===== src/rtl/ra_net_interface.sv =====
// ra_net_interface
// Serializes one remote read/write request into a head/address[/data] packet
// on the router injection port, then collects and checks the matching response
// packet from the ejection port and returns read data to the core.
// Only one transaction is in flight at a time.
//
// Ports:
//   clock, reset                 rising-edge clock, async active-high reset
//   core2net_dRead/dWrite/dAddr/dData   request from the remote-access splitter
//   net2core_dReady/dValid/dAddr/dData  request ready and read-return path
//   tx_flit/tx_valid/tx_ready    injection port, flit = {type[1:0], payload}
//   rx_flit/rx_valid/rx_ready    ejection port
//   proto_err                    sticky malformed/mismatched response flag
module ra_net_interface #(
    parameter int CORE           = 0,
    parameter int ID_BITS        = 4,
    parameter int REAL_ADDR_BITS = 16,
    parameter int DATA_WIDTH     = 32,
    parameter int ADDRESS_BITS   = 32
) (
    input  logic                    clock,
    input  logic                    reset,
    input  logic                    core2net_dRead,
    input  logic                    core2net_dWrite,
    input  logic [ADDRESS_BITS-1:0] core2net_dAddr,
    input  logic [DATA_WIDTH-1:0]   core2net_dData,
    output logic                    net2core_dReady,
    output logic                    net2core_dValid,
    output logic [ADDRESS_BITS-1:0] net2core_dAddr,
    output logic [DATA_WIDTH-1:0]   net2core_dData,
    output logic [DATA_WIDTH+1:0]   tx_flit,
    output logic                    tx_valid,
    input  logic                    tx_ready,
    input  logic [DATA_WIDTH+1:0]   rx_flit,
    input  logic                    rx_valid,
    output logic                    rx_ready,
    output logic                    proto_err
);

    localparam logic [2:0] IDLE      = 3'd0;
    localparam logic [2:0] HEAD      = 3'd1;
    localparam logic [2:0] ADDR      = 3'd2;
    localparam logic [2:0] DATA      = 3'd3;
    localparam logic [2:0] WAIT_RESP = 3'd4;

    localparam logic [1:0] FT_HEAD = 2'b01;
    localparam logic [1:0] FT_BODY = 2'b00;
    localparam logic [1:0] FT_TAIL = 2'b10;

    localparam logic [1:0] OP_RD_REQ  = 2'b01;
    localparam logic [1:0] OP_WR_REQ  = 2'b10;
    localparam logic [1:0] OP_RD_RESP = 2'b11;
    localparam logic [1:0] OP_WR_ACK  = 2'b00;

    localparam logic [ID_BITS-1:0] CORE_ID = ID_BITS'(CORE);

    // Build a head flit addressed to dest, sourced from this core.
    function automatic logic [DATA_WIDTH+1:0] make_head(input logic [ID_BITS-1:0] dest,
                                                         input logic [1:0] opcode);
        logic [DATA_WIDTH-1:0] payload;
        payload = {DATA_WIDTH{1'b0}};
        payload[ID_BITS-1:0]             = dest;
        payload[2*ID_BITS-1:ID_BITS]     = CORE_ID;
        payload[2*ID_BITS+1:2*ID_BITS]   = opcode;
        return {FT_HEAD, payload};
    endfunction

    // A response head must come back to us, from the core we asked, with the right opcode.
    function automatic logic head_ok(input logic [DATA_WIDTH-1:0] payload,
                                     input logic [ID_BITS-1:0] dest,
                                     input logic is_write);
        return (payload[ID_BITS-1:0] == CORE_ID) &&
               (payload[2*ID_BITS-1:ID_BITS] == dest) &&
               (payload[2*ID_BITS+1:2*ID_BITS] == (is_write ? OP_WR_ACK : OP_RD_RESP));
    endfunction

    logic [2:0]              state_r, state_s;
    logic                    op_write_r, op_write_s;
    logic [ADDRESS_BITS-1:0] addr_r, addr_s;
    logic [DATA_WIDTH-1:0]   data_r, data_s;
    logic [ID_BITS-1:0]      dest_r, dest_s;
    logic [1:0]              rx_pos_r, rx_pos_s;     // 0 head, 1 address, 2 data
    logic                    discard_r, discard_s;   // dropping a bad packet up to its tail
    logic [ADDRESS_BITS-1:0] resp_addr_r, resp_addr_s;
    logic [DATA_WIDTH+1:0]   tx_flit_r, tx_flit_s;
    logic                    tx_valid_r, rx_ready_r, ready_r;
    logic                    dvalid_r, dvalid_s;
    logic [ADDRESS_BITS-1:0] daddr_r, daddr_s;
    logic [DATA_WIDTH-1:0]   ddata_r, ddata_s;
    logic                    proto_err_r, proto_err_s;

    logic                    tx_fire_s, rx_fire_s;
    logic [1:0]              rx_type_s;
    logic [DATA_WIDTH-1:0]   rx_pay_s;

    assign tx_fire_s = tx_valid_r & tx_ready;
    assign rx_fire_s = rx_ready_r & rx_valid;
    assign rx_type_s = rx_flit[DATA_WIDTH+1:DATA_WIDTH];
    assign rx_pay_s  = rx_flit[DATA_WIDTH-1:0];

    // Next-state, next-flit and response-checking decode.
    always_comb begin
        state_s     = state_r;
        op_write_s  = op_write_r;
        addr_s      = addr_r;
        data_s      = data_r;
        dest_s      = dest_r;
        rx_pos_s    = rx_pos_r;
        discard_s   = discard_r;
        resp_addr_s = resp_addr_r;
        tx_flit_s   = tx_flit_r;
        dvalid_s    = 1'b0;
        daddr_s     = daddr_r;
        ddata_s     = ddata_r;
        proto_err_s = proto_err_r;
        case (state_r)
            IDLE: begin
                if (core2net_dRead || core2net_dWrite) begin
                    // Write wins when both strobes are set.
                    op_write_s = core2net_dWrite;
                    addr_s     = core2net_dAddr;
                    data_s     = core2net_dData;
                    dest_s     = core2net_dAddr[REAL_ADDR_BITS+ID_BITS-1:REAL_ADDR_BITS];
                    tx_flit_s  = make_head(core2net_dAddr[REAL_ADDR_BITS+ID_BITS-1:REAL_ADDR_BITS],
                                           core2net_dWrite ? OP_WR_REQ : OP_RD_REQ);
                    state_s    = HEAD;
                end else begin
                    tx_flit_s = {(DATA_WIDTH+2){1'b0}};
                end
            end
            HEAD: begin
                if (tx_fire_s) begin
                    tx_flit_s = {(op_write_r ? FT_BODY : FT_TAIL), DATA_WIDTH'(addr_r)};
                    state_s   = ADDR;
                end else begin
                    state_s = HEAD;
                end
            end
            ADDR: begin
                if (tx_fire_s && op_write_r) begin
                    tx_flit_s = {FT_TAIL, data_r};
                    state_s   = DATA;
                end else if (tx_fire_s) begin
                    tx_flit_s = {(DATA_WIDTH+2){1'b0}};
                    rx_pos_s  = 2'd0;
                    discard_s = 1'b0;
                    state_s   = WAIT_RESP;
                end else begin
                    state_s = ADDR;
                end
            end
            DATA: begin
                if (tx_fire_s) begin
                    tx_flit_s = {(DATA_WIDTH+2){1'b0}};
                    rx_pos_s  = 2'd0;
                    discard_s = 1'b0;
                    state_s   = WAIT_RESP;
                end else begin
                    state_s = DATA;
                end
            end
            WAIT_RESP: begin
                if (rx_fire_s && discard_r) begin
                    // Bad packet: swallow everything through its tail.
                    if (rx_type_s == FT_TAIL) begin
                        discard_s = 1'b0;
                        rx_pos_s  = 2'd0;
                    end else begin
                        discard_s = 1'b1;
                    end
                end else if (rx_fire_s) begin
                    case (rx_pos_r)
                        2'd0: begin
                            if (rx_type_s != FT_HEAD) begin
                                // A stray tail already ends its own packet.
                                proto_err_s = 1'b1;
                                discard_s   = (rx_type_s != FT_TAIL);
                            end else if (!head_ok(rx_pay_s, dest_r, op_write_r)) begin
                                proto_err_s = 1'b1;
                                discard_s   = 1'b1;
                            end else begin
                                rx_pos_s = 2'd1;
                            end
                        end
                        2'd1: begin
                            if (rx_type_s != (op_write_r ? FT_TAIL : FT_BODY)) begin
                                proto_err_s = 1'b1;
                                discard_s   = (rx_type_s != FT_TAIL);
                                rx_pos_s    = 2'd0;
                            end else begin
                                if (ADDRESS_BITS'(rx_pay_s) != addr_r) begin
                                    proto_err_s = 1'b1;
                                end else begin
                                    proto_err_s = proto_err_r;
                                end
                                resp_addr_s = ADDRESS_BITS'(rx_pay_s);
                                if (op_write_r) begin
                                    rx_pos_s = 2'd0;
                                    state_s  = IDLE;
                                end else begin
                                    rx_pos_s = 2'd2;
                                end
                            end
                        end
                        2'd2: begin
                            if (rx_type_s != FT_TAIL) begin
                                proto_err_s = 1'b1;
                                discard_s   = 1'b1;
                                rx_pos_s    = 2'd0;
                            end else begin
                                daddr_s  = resp_addr_r;
                                ddata_s  = rx_pay_s;
                                dvalid_s = 1'b1;
                                rx_pos_s = 2'd0;
                                state_s  = IDLE;
                            end
                        end
                        default: begin
                            rx_pos_s = 2'd0;
                        end
                    endcase
                end else begin
                    state_s = WAIT_RESP;
                end
            end
            default: begin
                state_s = IDLE;
            end
        endcase
    end

    // State, datapath and registered outputs; handshake outputs decode the next state.
    always_ff @(posedge clock or posedge reset) begin
        if (reset) begin
            state_r     <= IDLE;
            op_write_r  <= 1'b0;
            addr_r      <= {ADDRESS_BITS{1'b0}};
            data_r      <= {DATA_WIDTH{1'b0}};
            dest_r      <= {ID_BITS{1'b0}};
            rx_pos_r    <= 2'd0;
            discard_r   <= 1'b0;
            resp_addr_r <= {ADDRESS_BITS{1'b0}};
            tx_flit_r   <= {(DATA_WIDTH+2){1'b0}};
            tx_valid_r  <= 1'b0;
            rx_ready_r  <= 1'b0;
            ready_r     <= 1'b1;
            dvalid_r    <= 1'b0;
            daddr_r     <= {ADDRESS_BITS{1'b0}};
            ddata_r     <= {DATA_WIDTH{1'b0}};
            proto_err_r <= 1'b0;
        end else begin
            state_r     <= state_s;
            op_write_r  <= op_write_s;
            addr_r      <= addr_s;
            data_r      <= data_s;
            dest_r      <= dest_s;
            rx_pos_r    <= rx_pos_s;
            discard_r   <= discard_s;
            resp_addr_r <= resp_addr_s;
            tx_flit_r   <= tx_flit_s;
            tx_valid_r  <= (state_s == HEAD) || (state_s == ADDR) || (state_s == DATA);
            rx_ready_r  <= (state_s == WAIT_RESP);
            ready_r     <= (state_s == IDLE);
            dvalid_r    <= dvalid_s;
            daddr_r     <= daddr_s;
            ddata_r     <= ddata_s;
            proto_err_r <= proto_err_s;
        end
    end

    assign net2core_dReady = ready_r;
    assign net2core_dValid = dvalid_r;
    assign net2core_dAddr  = daddr_r;
    assign net2core_dData  = ddata_r;
    assign tx_flit         = tx_flit_r;
    assign tx_valid        = tx_valid_r;
    assign rx_ready        = rx_ready_r;
    assign proto_err       = proto_err_r;

endmodule


===== config.mk =====
export PLATFORM = ihp-sg13g2
export DESIGN_NAME = ra_net_interface
export DESIGN_NICKNAME = d
export VERILOG_FILES = /design/src/rtl/ra_net_interface.sv
export SDC_FILE = /design/constraint.sdc
export NUM_CORES = 1
export LEC_CHECK = 0
export ABC_AREA = 1
export BUFFER_PORTS_ARGS = -buffer_cell sg13g2_buf_2
export CAP_MARGIN = 20
export CORE_MARGIN = 17
export CORE_UTILIZATION = 30
export DETAILED_ROUTE_END_ITERATION = 16
export PLACE_DENSITY = 0.61
export SYNTH_ARGS = -nofsm -noshare
export SYNTH_HDL_FRONTEND = slang
export SYNTH_SLANG_ARGS = --single-unit
export TNS_END_PERCENT = 30

===== constraint.sdc =====
create_clock -name clock -period 4.5 [get_ports clock]
set_input_delay 0.45 -clock clock [delete_from_list [all_inputs] [get_ports clock]]
set_output_delay 0.45 -clock clock [all_outputs]
set_load 0.03 [all_outputs]

# Word-level counts from Yosys, hierarchy flattened
# Cells that the tools add are included.
# W data, S select, Z words.
# op_classes
mux,51
n_eq_ne,30
bitwise,5
reduce_logical,21
# op_table
op,count
$pmux W34 S4,1
$mux W34,3
$mux W33,1
$ne A32 B32 Y1,1
$mux W3,9
$mux W2,13
$mux W1,17
$ne A4 B4 Y1 const B,4
$pmux W3 S5,1
$reduce_and A7 Y1,2
$eq A3 B2 Y1 const B,4
$ne A3 B3 Y1 const B,4
$reduce_and A5 Y1,2
$pmux W1 S3,3
$ne A2 B2 Y1 const B,4
$eq A3 B1 Y1 const B,2
$eq A3 B3 Y1 const B,2
$logic_not A3 Y1,2
$pmux W2 S3,1
$pmux W3 S2,1
$reduce_and A6 Y1,1
$reduce_bool A3 Y1,2
$ne A5 B4 Y1 const B,1
$ne A5 B5 Y1 const B,1
other kinds (15),25
# word_totals
output_inout_bits,103
wordCells,123
reg_bits,210
inputBits,104

# Longest topological paths before layout
# Gate-level depths: netlist (run 1).
# logic_depth
depth_word,10
depth_mapped,11
mapped_depth_nobuf,11

# Least setup slack after synthesis (run 1)
# OpenSTA, ideal clock, no wires.
# synth_path
path_type,input to register
startpoint,in tx_ready
endpoint,reg addr_r[31]
required_ns,4.378
path_slack_ns,3.180
setup_ns,0.122
arrival_time_ns,1.198
path_buffers,2
path_stages,7
path_cell_list,nand2_1 > nand2_2 > nand2_2 > nor2_1 > buf_4 > buf_4 > mux2_1
# synth_lines
element,line,text
from (decl),33,"input logic tx_ready,"
to (signal assigned),237,addr_r <= {ADDRESS_BITS{1'b0}};
to (signal assigned),254,addr_r <= addr_s;
to (decl),79,"logic [ADDRESS_BITS-1:0] addr_r, addr_s;"

# Worst setup path after layout (run 1)
# layout_path
startpoint,reg state_r[0]
endpoint,reg data_r[22]
# layout_via
elab_chain_cells,2
# layout_lines
element,line,text
from (decl),77,"logic [2:0] state_r, state_s;"
from (signal assigned),252,state_r <= state_s;
$logic_not A3 Y1,116,case (state_r)
$reduce_and A2 Y1 (no source line),-,
to (signal assigned),238,data_r <= {DATA_WIDTH{1'b0}};
to (signal assigned),255,data_r <= data_s;
to (decl),80,"logic [DATA_WIDTH-1:0] data_r, data_s;"
# No other way between the ends.
# A chain may end at the register's enable or synchronous reset.

==> metrics.log, run 1 <==
[metrics] status: completed
[metrics] startpoint kind of the worst setup timing path: flop
[metrics] critical register-to-register path startpoint: state_r[0]
[metrics] CP max FO: 8
[metrics] post-synthesis instance area: 16,400 um^2
[metrics] effective utilization at floorplan: 30.5%
[metrics] Period Utilization, post-route: 46.3%
[metrics] peak supply drop: 0.00607 V
[metrics] CTS tree: built
[metrics] Crit Reg-Reg Endpoint: data_r[22]
[metrics] #FFs+latches synth: 205
[metrics] mean number of vias per cell: 5.75
[metrics] final-layout worst hold slack: 0.287 ns
[metrics] end point of the worst hold path: net2core_dData[0]
[metrics] class of the most critical hold timing path: flop to flop
[metrics] first-pass detailed-route iteration total: 4
[metrics] Num Clock Sinks: 205
[metrics] total power per unit cell area: 320 nW/um^2
[metrics] unrepaired setup endpoints after global routing: no
[metrics] worst clock skew: 0.00764 ns
[metrics] worst endpoint required time: 4.68 ns
[metrics] instance area after placement: 18,500 um^2
[metrics] deepest level of the CTS H-tree: 2
[metrics] number of max-fanout violations in the final report: 0
[metrics] area enclosed by the die boundary: 71,800 um^2
[metrics] uppermost metal layer occupied by signal nets: Metal4
[metrics] root buffer cell: buf_8
[metrics] filler instances: 3,395
[metrics] Area contributors post-synth: dfrbpq_1 (61%), o21ai_1 (8.5%), mux2_1 (7.7%), nand2_1 (6.9%), inv_1 (3.4%)
[metrics] area share of the leading cell type in the synthesized netlist: 61.2%
[metrics] critical path endpoint category: flop
[metrics] number of buffers added for setup after CTS: 0
[metrics] core box area: 53,800 um^2
[metrics] post-synthesis cell count: 887
[metrics] antenna diode count: 0
[metrics] total CTS buffers: 31
[metrics] Max Clock Freq: 0.480 GHz
[metrics] most common cell in the synthesized netlist: dfrbpq_1
[metrics] Metal2 Wirelength: 19,300 um
[metrics] number of global-route vias before repair: 7,247
[metrics] Static Leakage: 2240 nW
[metrics] DRC: 0
[metrics] per-instance average area after synthesis: 18.5 um^2
[metrics] Finished Cell Area: 19,900 um^2
[metrics] cells on worst reg2reg path: 9
[metrics] startpoint of the lowest-slack hold path: net2core_dData[0]
[metrics] min Tclk post-route: 2.08 ns
[metrics] total congestion overflow: 0
[metrics] Max-Cap Viols: 0
[metrics] prevailing post-synth register cell: dfrbpq_1
[metrics] tightest slew margin relative to the limit: 83.9%
[metrics] number of port buffers: 206
[metrics] largest buffer count on any clock path: 3
[metrics] die extent in y: 268 um
[metrics] IO Pins: 207
[metrics] vias after detailed routing: 6,739
[metrics] CTS hold repair buffers: 0
[metrics] setup slack, reg-to-reg: 2.42 ns
[metrics] post-cts repair resize count: 0
[metrics] number of pins exceeding their max-slew limit in the final report: 0
[metrics] post-synth top area cell: dfrbpq_1
[metrics] hold path depth: 2
[metrics] global-route total usage across every layer: 6.84%
[metrics] wire length of the first global-routing pass: 55,300 um
[metrics] worst slack at placement: 2.11 ns
[metrics] number of nets with antenna violations after routing: 0
[metrics] Tap Cells: 0
[metrics] layout cell share with drive strength beyond 1: 21.0%
[metrics] number of DRC markers after the initial detailed-route iteration: 314
[metrics] floorplan die width: 268 um
[metrics] antenna violations before repair: 0
[metrics] P&R area growth vs syn: 21.2%
[metrics] Nets: 1,276
[metrics] number of warning messages in the yosys log: 1
[metrics] Synth cell types: 28
[metrics] mean routed wirelength per cell: 32.6 um
[metrics] number of nets produced by synthesis: 991
[metrics] hpwl dp: 31,500 um
[metrics] number of placement rows: 61
[metrics] pin count of the biggest net entering global routing: 9
[metrics] commonest cells in the netlist: dfrbpq_1 (205), nand2_1 (157), o21ai_1 (154)
[metrics] type of the worst setup path: flop to flop
[metrics] final critical-path setup slack: 2.42 ns
[metrics] signal arrival time at the worst endpoint: 2.27 ns
[metrics] Routed Wire Length: 38,200 um
[metrics] post-synthesis sequential area ratio: 61.2%
[metrics] Clock Latency Late Sink: 0.30 ns
[metrics] routed length on Metal3: 17,500 um
[metrics] final count of hold timing violations: 0
[metrics] # setup viols final: 0
[metrics] sum of negative setup slack: 0 ns
[metrics] GPL Wtd Cong: 0.526
[metrics] wire length on Metal4: 1500 um
[metrics] post-CTS clock slew at the launch and capture registers of the worst setup and hold paths: 0.03 ns
[metrics] measured slew at the worst slew-check pin: 0.403 ns
-- area by class of cell --
class,instances,area [um^2],area share (%)
Clock buffer,34,1410,7.10
Inverter,104,570,2.87
Multi-Input combinational cell,536,5350,26.9
Timing Repair Buffer,294,2510,12.6
Sequential cell,205,10000,50.5
-- stage by stage --
step / instances / total power, W / util, %
5_1_grt: 1173 / 0.00667 / 37.0
4_1_cts: 1173 / 0.00642 / 37.0
3_3_place_gp: 1139 / 0.00486 / 34.3
2_1_floorplan: 887 / 0.00446 / -
3_5_place_dp: 1139 / 0.00488 / 34.3
6_report: 1173 / 0.00637 / 37.0
-- placed cells by master, fill, tap and decap left out --
cell	n
a21o_1	1
a21oi_1	11
a221oi_1	3
a22oi_1	1
and2_1	2
and3_1	1
buf_1	88
buf_16	28
buf_2	206
buf_8	6
dfrbpq_1	205
inv_1	102
inv_2	2
mux2_1	70
nand2_1	157
nand2_2	3
nand2b_1	2
nand3_1	7
nand4_1	2
nor2_1	47
nor2b_1	29
nor3_1	10
nor3_2	1
nor4_1	1
o21ai_1	154
or2_1	1
xnor2_1	22
xor2_1	11
-- worst max-delay path by stage --
stage	slack, ns	depth (start not counted)	endpoint	start
after floorplan	0.37	1	addr_r[0]	reset
after global placement	2.25	11	data_r[22]	tx_ready
after detailed placement	2.11	11	data_r[22]	tx_ready
after CTS	2.41	9	data_r[22]	state_r[0]
after global routing	2.20	9	data_r[22]	state_r[0]
final	2.42	9	data_r[22]	state_r[0]
-- power by group --
| part | internal [W] | switching (W) |
|---|---|---|
| logic | 0.000599 | 0.000783 |
| clock network | 0.000996 | 0.000529 |
| registers | 0.00324 | 0.000223 |
-- state kept, by name, indices dropped and copies added (netlist names) --
register,cells
addr_r,32
state_r,2
rx_ready,1
net2core_dValid,1
rx_pos_r,2
discard_r,1
net2core_dReady,1
net2core_dAddr,32
tx_valid,1
data_r,32
net2core_dData,32
op_write_r,1
resp_addr_r,32
tx_flit,34
proto_err,1
-- cells by family (layout without fill, tap and decap cells) --
logic type / after synthesis / in the layout / synth area share, %
AO/OA/AOI/OAI: 170 / 170 / 9.53
multiplexers: 70 / 70 / 7.74
AND/OR/NAND/NOR: 263 / 263 / 12.4
flip-flops: 205 / 205 / 61.2
XOR/XNOR: 33 / 33 / 2.92
buffers and inverters: 146 / 432 / 6.19
-- per-layer routing --
metal,global-route usage [%],vias up
Metal2,16.4,3025
Metal1,-,3600
Metal4,0.281,0
Metal5,0,-
Metal3,11.2,114
-- critical path, cell delays in order, from the launching register on --
cell and delay (ns):
dfrbpq_1 0.20, nor2_1 0.19, o21ai_1 0.14, nor2_1 0.34, buf_1 0.23, buf_1 0.18
buf_1 0.17, buf_1 0.16, buf_1 0.17, mux2_1 0.18
Power figures use the tool's default switching activity.
==> inputs of run 2 (changes only) <==
- PLACE_DENSITY: 0.61 -> 0.63
- clock period: 4.5 -> 1.7 ns (I/O delays scaled with it)
==> run 2 against run 1 <==
Sequential power grew to 2.7 times the previous value. Critical path depth shrank 1. Worst hold slack worse by 0.25 ns. Clock-buffer cell count stayed put. Power grew to 2.7 times the previous value. Setup slack lost 2.2 ns. Non-clock buffer count increased by 20. Final cell count increased by 1.7%. Via count up 2.0%.
==> metrics.log, run 2 (synthesis results as in run 1) <==
[metrics] GPL Wtd Cong: 0.532
[metrics] Max Clock Freq: 0.665 GHz
[metrics] pin count of the biggest net entering global routing: 9
[metrics] startpoint kind of the worst setup timing path: flop
[metrics] Crit path depth: 8
[metrics] hold path depth: 3
[metrics] status: completed
[metrics] min Tclk post-route: 1.50 ns
[metrics] critical register-to-register path startpoint: rx_ready
[metrics] post-cts repair resize count: 0
[metrics] area enclosed by the die boundary: 71,800 um^2
[metrics] number of DRC markers after the initial detailed-route iteration: 348
[metrics] Crit Reg-Reg Endpoint: net2core_dAddr[7]
[metrics] measured slew at the worst slew-check pin: 0.260 ns
[metrics] CTS tree: built
[metrics] setup slack, reg-to-reg: 0.20 ns
[metrics] filler-free cell count of the finished design: 1,193
[metrics] startpoint of the lowest-slack hold path: core2net_dAddr[10]
[metrics] largest buffer count on any clock path: 3
[metrics] hpwl dp: 32,200 um
[metrics] tightest slew margin relative to the limit: 89.6%
[metrics] Tap Cells: 0
[metrics] Routed Wire Length: 38,600 um
[metrics] most frequent standard cell in the layout excluding fill and tap cells: buf_2
[metrics] max incr delay on CP: 0.28 ns
[metrics] critical path endpoint category: flop
[metrics] unrepaired setup endpoints after global routing: no
[metrics] CTS hold repair buffers: 0
[metrics] Clock Latency Late Sink: 0.30 ns
[metrics] standard cell with the maximum stage delay on the critical path: dfrbpq_1
[metrics] layout cell share with drive strength beyond 1: 22.4%
[metrics] core box area: 53,800 um^2
[metrics] number of global-route vias before repair: 7,266
[metrics] total power per unit cell area: 843 nW/um^2
[metrics] signal arrival time at the worst endpoint: 1.68 ns
[metrics] Nets: 1,296
[metrics] effective utilization at floorplan: 30.5%
[metrics] P&R area growth vs syn: 22.6%
[metrics] total congestion overflow: 0
[metrics] filler instances: 3,389
[metrics] vias after detailed routing: 6,872
[metrics] number of placement rows: 61
[metrics] CP cell instances: nand2_1 -> nor2_1 -> and2_1 -> nand2_1 -> buf_4 -> buf_1 -> buf_1 -> mux2_1
[metrics] Num Clock Sinks: 205
[metrics] number of nets with antenna violations after routing: 0
[metrics] number of port buffers: 206
[metrics] wire length on Metal4: 1060 um
[metrics] CP max FO: 8
[metrics] worst endpoint required time: 1.87 ns
[metrics] floorplan die width: 268 um
[metrics] mean number of vias per cell: 5.76
[metrics] IO Pins: 207
[metrics] Metal2 Wirelength: 19,800 um
[metrics] critical path buffer and inverter count: 3
[metrics] antenna diode count: 0
[metrics] number of buffers added for setup after CTS: 0
[metrics] first-pass detailed-route iteration total: 4
[metrics] antenna violations before repair: 0
[metrics] Static Leakage: 2220 nW
[metrics] class of the most critical hold timing path: input pin to flop
[metrics] most frequent cells in the layout: buf_2 (221), dfrbpq_1 (205), nand2_1 (157), o21ai_1 (154), inv_1 (101)
[metrics] Cells after DPL: 1,159
[metrics] cells on worst reg2reg path: 8
[metrics] type of the worst setup path: flop to flop
[metrics] total CTS buffers: 31
[metrics] Crit path max-delay family: simple AND/OR/NAND/NOR gates
[metrics] Period Utilization, post-route: 88.4%
[metrics] # setup viols final: 0
[metrics] die extent in y: 268 um
[metrics] post-CTS clock slew at the launch and capture registers of the worst setup and hold paths: 0.03 ns
[metrics] wire length of the first global-routing pass: 55,700 um
[metrics] routed length on Metal3: 17,800 um
[metrics] sum of negative setup slack: 0 ns
[metrics] deepest level of the CTS H-tree: 2
[metrics] peak supply drop: 0.00793 V
[metrics] uppermost metal layer occupied by signal nets: Metal4
[metrics] number of pins exceeding their max-slew limit in the final report: 0
[metrics] DRC: 0
[metrics] max FFs per register: 34
[metrics] global-route total usage across every layer: 6.90%
[metrics] mean routed wirelength per cell: 32.4 um
[metrics] Max-Cap Viols: 0
[metrics] worst clock skew: 0.0119 ns
[metrics] number of max-fanout violations in the final report: 0
[metrics] root buffer cell: buf_8
[metrics] final count of hold timing violations: 0
[metrics] end point of the worst hold path: addr_r[10]
## run 2: changes by cell type in the layout (fill, tap and decap cells not counted), sizes merged
| cell | delta |
|---|---|
| buf | +20 |
## run 2: worst max path at each step
stage                        start                end  slack [ns]
after floorplan              reset          addr_r[0]        0.42
after global placement    rx_ready  net2core_dAddr[7]        0.28
after detailed placement  rx_ready  net2core_dAddr[7]        0.25
after CTS                 rx_ready  net2core_dAddr[7]        0.23
after global routing      rx_ready  net2core_dAddr[7]        0.07
final                     rx_ready  net2core_dAddr[7]        0.20
## run 2: report_power, final
group / total, W / internal [W] / switching [W]
clock network: 0.00403 / 0.00264 / 0.00139
logic: 0.00374 / 0.00166 / 0.00208
registers: 0.00918 / 0.00857 / 0.000610
total: 0.0170 / 0.0129 / 0.00408
## run 2: layout make-up
type,count,area (um^2),area share (%)
clock buffers,34,1410,7.02
flip-flops and latches,205,10000,49.9
multi-input cells,536,5350,26.6
inverters,104,575,2.86
repair buffers,314,2730,13.6
## run 2: worst min-delay path: cells and delay by family
kind,cells,cell delay [ns]
AOI/OAI and AO/OA,1,0.04
buffers and inverters,1,0.06
and+or+nand+nor,1,0.04
## run 2: layer usage
metal / global-route usage [%] / vias up
Metal1: - / 3639
Metal2: 16.7 / 3125
Metal3: 11.4 / 108
Metal4: 0 / 0
Metal5: 0 / -
## run 2: stage by stage
stage	area [um^2]	worst slack, ns	util, %	hold slack (ns)	power, W
after floorplan	16400	0.422	-	0.267	0.0117
after global placement	18700	0.280	34.8	0.277	0.0130
after detailed placement	18700	0.246	34.8	0.281	0.0130
after CTS	20100	0.227	37.4	0.0106	0.0171
after global routing	20100	0.0731	37.4	0.0183	0.0177
final	20100	0.196	37.4	0.0366	0.0170
==> inputs of run 3 (changes only) <==
- clock period: 1.7 -> 1.25 ns (I/O delays scaled with it)
==> run 3 against run 2 <==
Clock power rose by 36%. Register-to-register slack got worse by 0.15 ns. Setup slack got worse by 0.15 ns. Sequential share of layout area fell by 3.3 points. Power rose by 40%. Global-route usage rose by 0.086 points. Critical endpoint is now net2core_dReady. First-iteration DRC count fell by 1.1%. Via count rose by 3.5%.
==> metrics.log, run 3 (synthesis results as in run 1) <==
[metrics] P&R area growth vs syn: 31.2%
[metrics] Static Leakage: 2170 nW
[metrics] pin count of the biggest net entering global routing: 9
[metrics] wire length on Metal4: 982 um
[metrics] Clock Latency Late Sink: 0.31 ns
[metrics] CTS tree: built
[metrics] final critical-path setup slack: 0.0470 ns
[metrics] CP max FO: 7
[metrics] routed length on Metal3: 17,800 um
[metrics] number of max-fanout violations in the final report: 0
[metrics] mean routed wirelength per cell: 31.2 um
[metrics] mean number of vias per cell: 5.65
[metrics] number of placement rows: 61
[metrics] effective utilization at floorplan: 30.5%
[metrics] number of DRC markers after the initial detailed-route iteration: 344
[metrics] most frequent cells in the layout: buf_2 (239), dfrbpq_1 (203), o21ai_1 (154), nand2_1 (154), inv_1 (100)
[metrics] most frequent standard cell in the layout excluding fill and tap cells: buf_2
[metrics] Tap Cells: 0
[metrics] first-pass detailed-route iteration total: 4
[metrics] core box area: 53,800 um^2
[metrics] status: completed
[metrics] root buffer cell: buf_8
[metrics] min Tclk post-route: 1.20 ns
[metrics] final core utilization: 40.0%
[metrics] IO Pins: 207
[metrics] worst endpoint required time: 1.44 ns
[metrics] deepest level of the CTS H-tree: 2
[metrics] class of the most critical hold timing path: input pin to flop
[metrics] GPL Wtd Cong: 0.530
[metrics] antenna diode count: 0
[metrics] DRC: 0
[metrics] number of pins exceeding their max-slew limit in the final report: 0
[metrics] number of nets with antenna violations after routing: 0
[metrics] post-CTS clock slew at the launch and capture registers of the worst setup and hold paths: 0.03 ns
[metrics] hold path depth: 3
[metrics] number of global-route vias before repair: 7,542
[metrics] # setup viols final: 0
[metrics] signal arrival time at the worst endpoint: 1.39 ns
[metrics] tightest slew margin relative to the limit: 90.5%
[metrics] total power consumption of the routed design: 0.0238 W
[metrics] Max-Cap Viols: 0
[metrics] Num Clock Sinks: 205
[metrics] worst slack at placement: -0.0294 ns
[metrics] max FFs per register: 34
[metrics] peak supply drop: 0.0117 V
[metrics] instance area after placement: 19,100 um^2
[metrics] vias after detailed routing: 7,115
[metrics] largest buffer count on any clock path: 3
[metrics] critical path endpoint category: flop
[metrics] Metal2 Wirelength: 20,600 um
[metrics] Period Utilization, post-route: 96.2%
[metrics] total CTS buffers: 31
[metrics] final count of hold timing violations: 0
[metrics] number of port buffers: 206
[metrics] global-route total usage across every layer: 6.98%
[metrics] hpwl dp: 32,200 um
[metrics] antenna violations before repair: 0
[metrics] die extent in y: 268 um
[metrics] type of the worst setup path: flop to flop
[metrics] floorplan die width: 268 um
[metrics] area enclosed by the die boundary: 71,800 um^2
[metrics] Routed Wire Length: 39,400 um
[metrics] worst clock skew: 0.00873 ns
[metrics] measured slew at the worst slew-check pin: 0.237 ns
[metrics] startpoint kind of the worst setup timing path: flop
[metrics] final-layout worst hold slack: 0.0178 ns
[metrics] wire length of the first global-routing pass: 56,800 um
[metrics] Nets: 1,363
[metrics] Max Clock Freq: 0.831 GHz
[metrics] total congestion overflow: 0
[metrics] Finished Cell Area: 21,500 um^2
[metrics] layout cell share with drive strength beyond 1: 25.6%
[metrics] cells on worst reg2reg path: 10
[metrics] total power per unit cell area: 1110 nW/um^2
==> run 3: changes by cell type in the layout (fill, tap and decap cells not counted), sizes merged <==
cell | previous run | this run
dlygate4sd3 | 0 | 55
buf | 348 | 360
==> run 3: path summary, 6_finish.rpt <==
check                              startpoint                 end  slack [ns]
max in group asynchronous               reset  net2core_dAddr[24]        0.70
min in group asynchronous               reset         tx_flit[13]        0.21
hold reg to reg                     proto_err           proto_err        0.28
setup reg to reg                   state_r[0]     net2core_dReady        0.05
hold / removal             core2net_dAddr[16]          addr_r[16]        0.02
setup / recovery                   state_r[0]     net2core_dReady        0.05
==> run 3: cell type report <==
type	instances	area, um^2
Clock buffer	34	1410
Inverter	104	577
Timing Repair Buffer	381	4090
Multi-Input combinational cell	536	5400
Sequential cell	205	10000
Fill cell	3288	32300
==> run 3: what timing repair did <==
item                                    in CTS  in global routing
setup buffers                                0                  4
endpoints found under the hold margin       48                  7
resized for setup                            1                 18
hold buffers                                48                  7
endpoints found under the setup margin       1                107
pin swaps                                    1                  4
==> run 3: critical path, stage by stage (launching register included) <==
cell and delay [ns]:
dfrbpq_2 0.20, inv_1 0.05, nor3_2 0.16, nand2_2 0.09
nand2_2 0.06, nor2_1 0.06, buf_8 0.10, inv_2 0.04
nand4_1 0.14, nor2_2 0.12, nand2b_1 0.06
==> run 3: per-stage QoR <==
step / std cells / setup TNS (ns)
CTS: 1249 / 0
finish: 1260 / 0
floorplan: 887 / 0
detailed placement: 1167 / -0.0294
global placement: 1167 / -0.0229
global route: 1260 / -0.0128
==> run 3: metal layers <==
layer   part of all wire (%)  track usage, %
Metal2                    52            16.8
Metal3                    45            11.5
Metal4                   2.5           0.156
Metal5                 0.010               0
==> run 3: report_power, final <==
part           total (W)  internal, W  switching [W]
Sequential        0.0125       0.0117       0.000831
Combinational    0.00581      0.00284        0.00297
Clock            0.00550      0.00358        0.00191
Total             0.0238       0.0181        0.00572
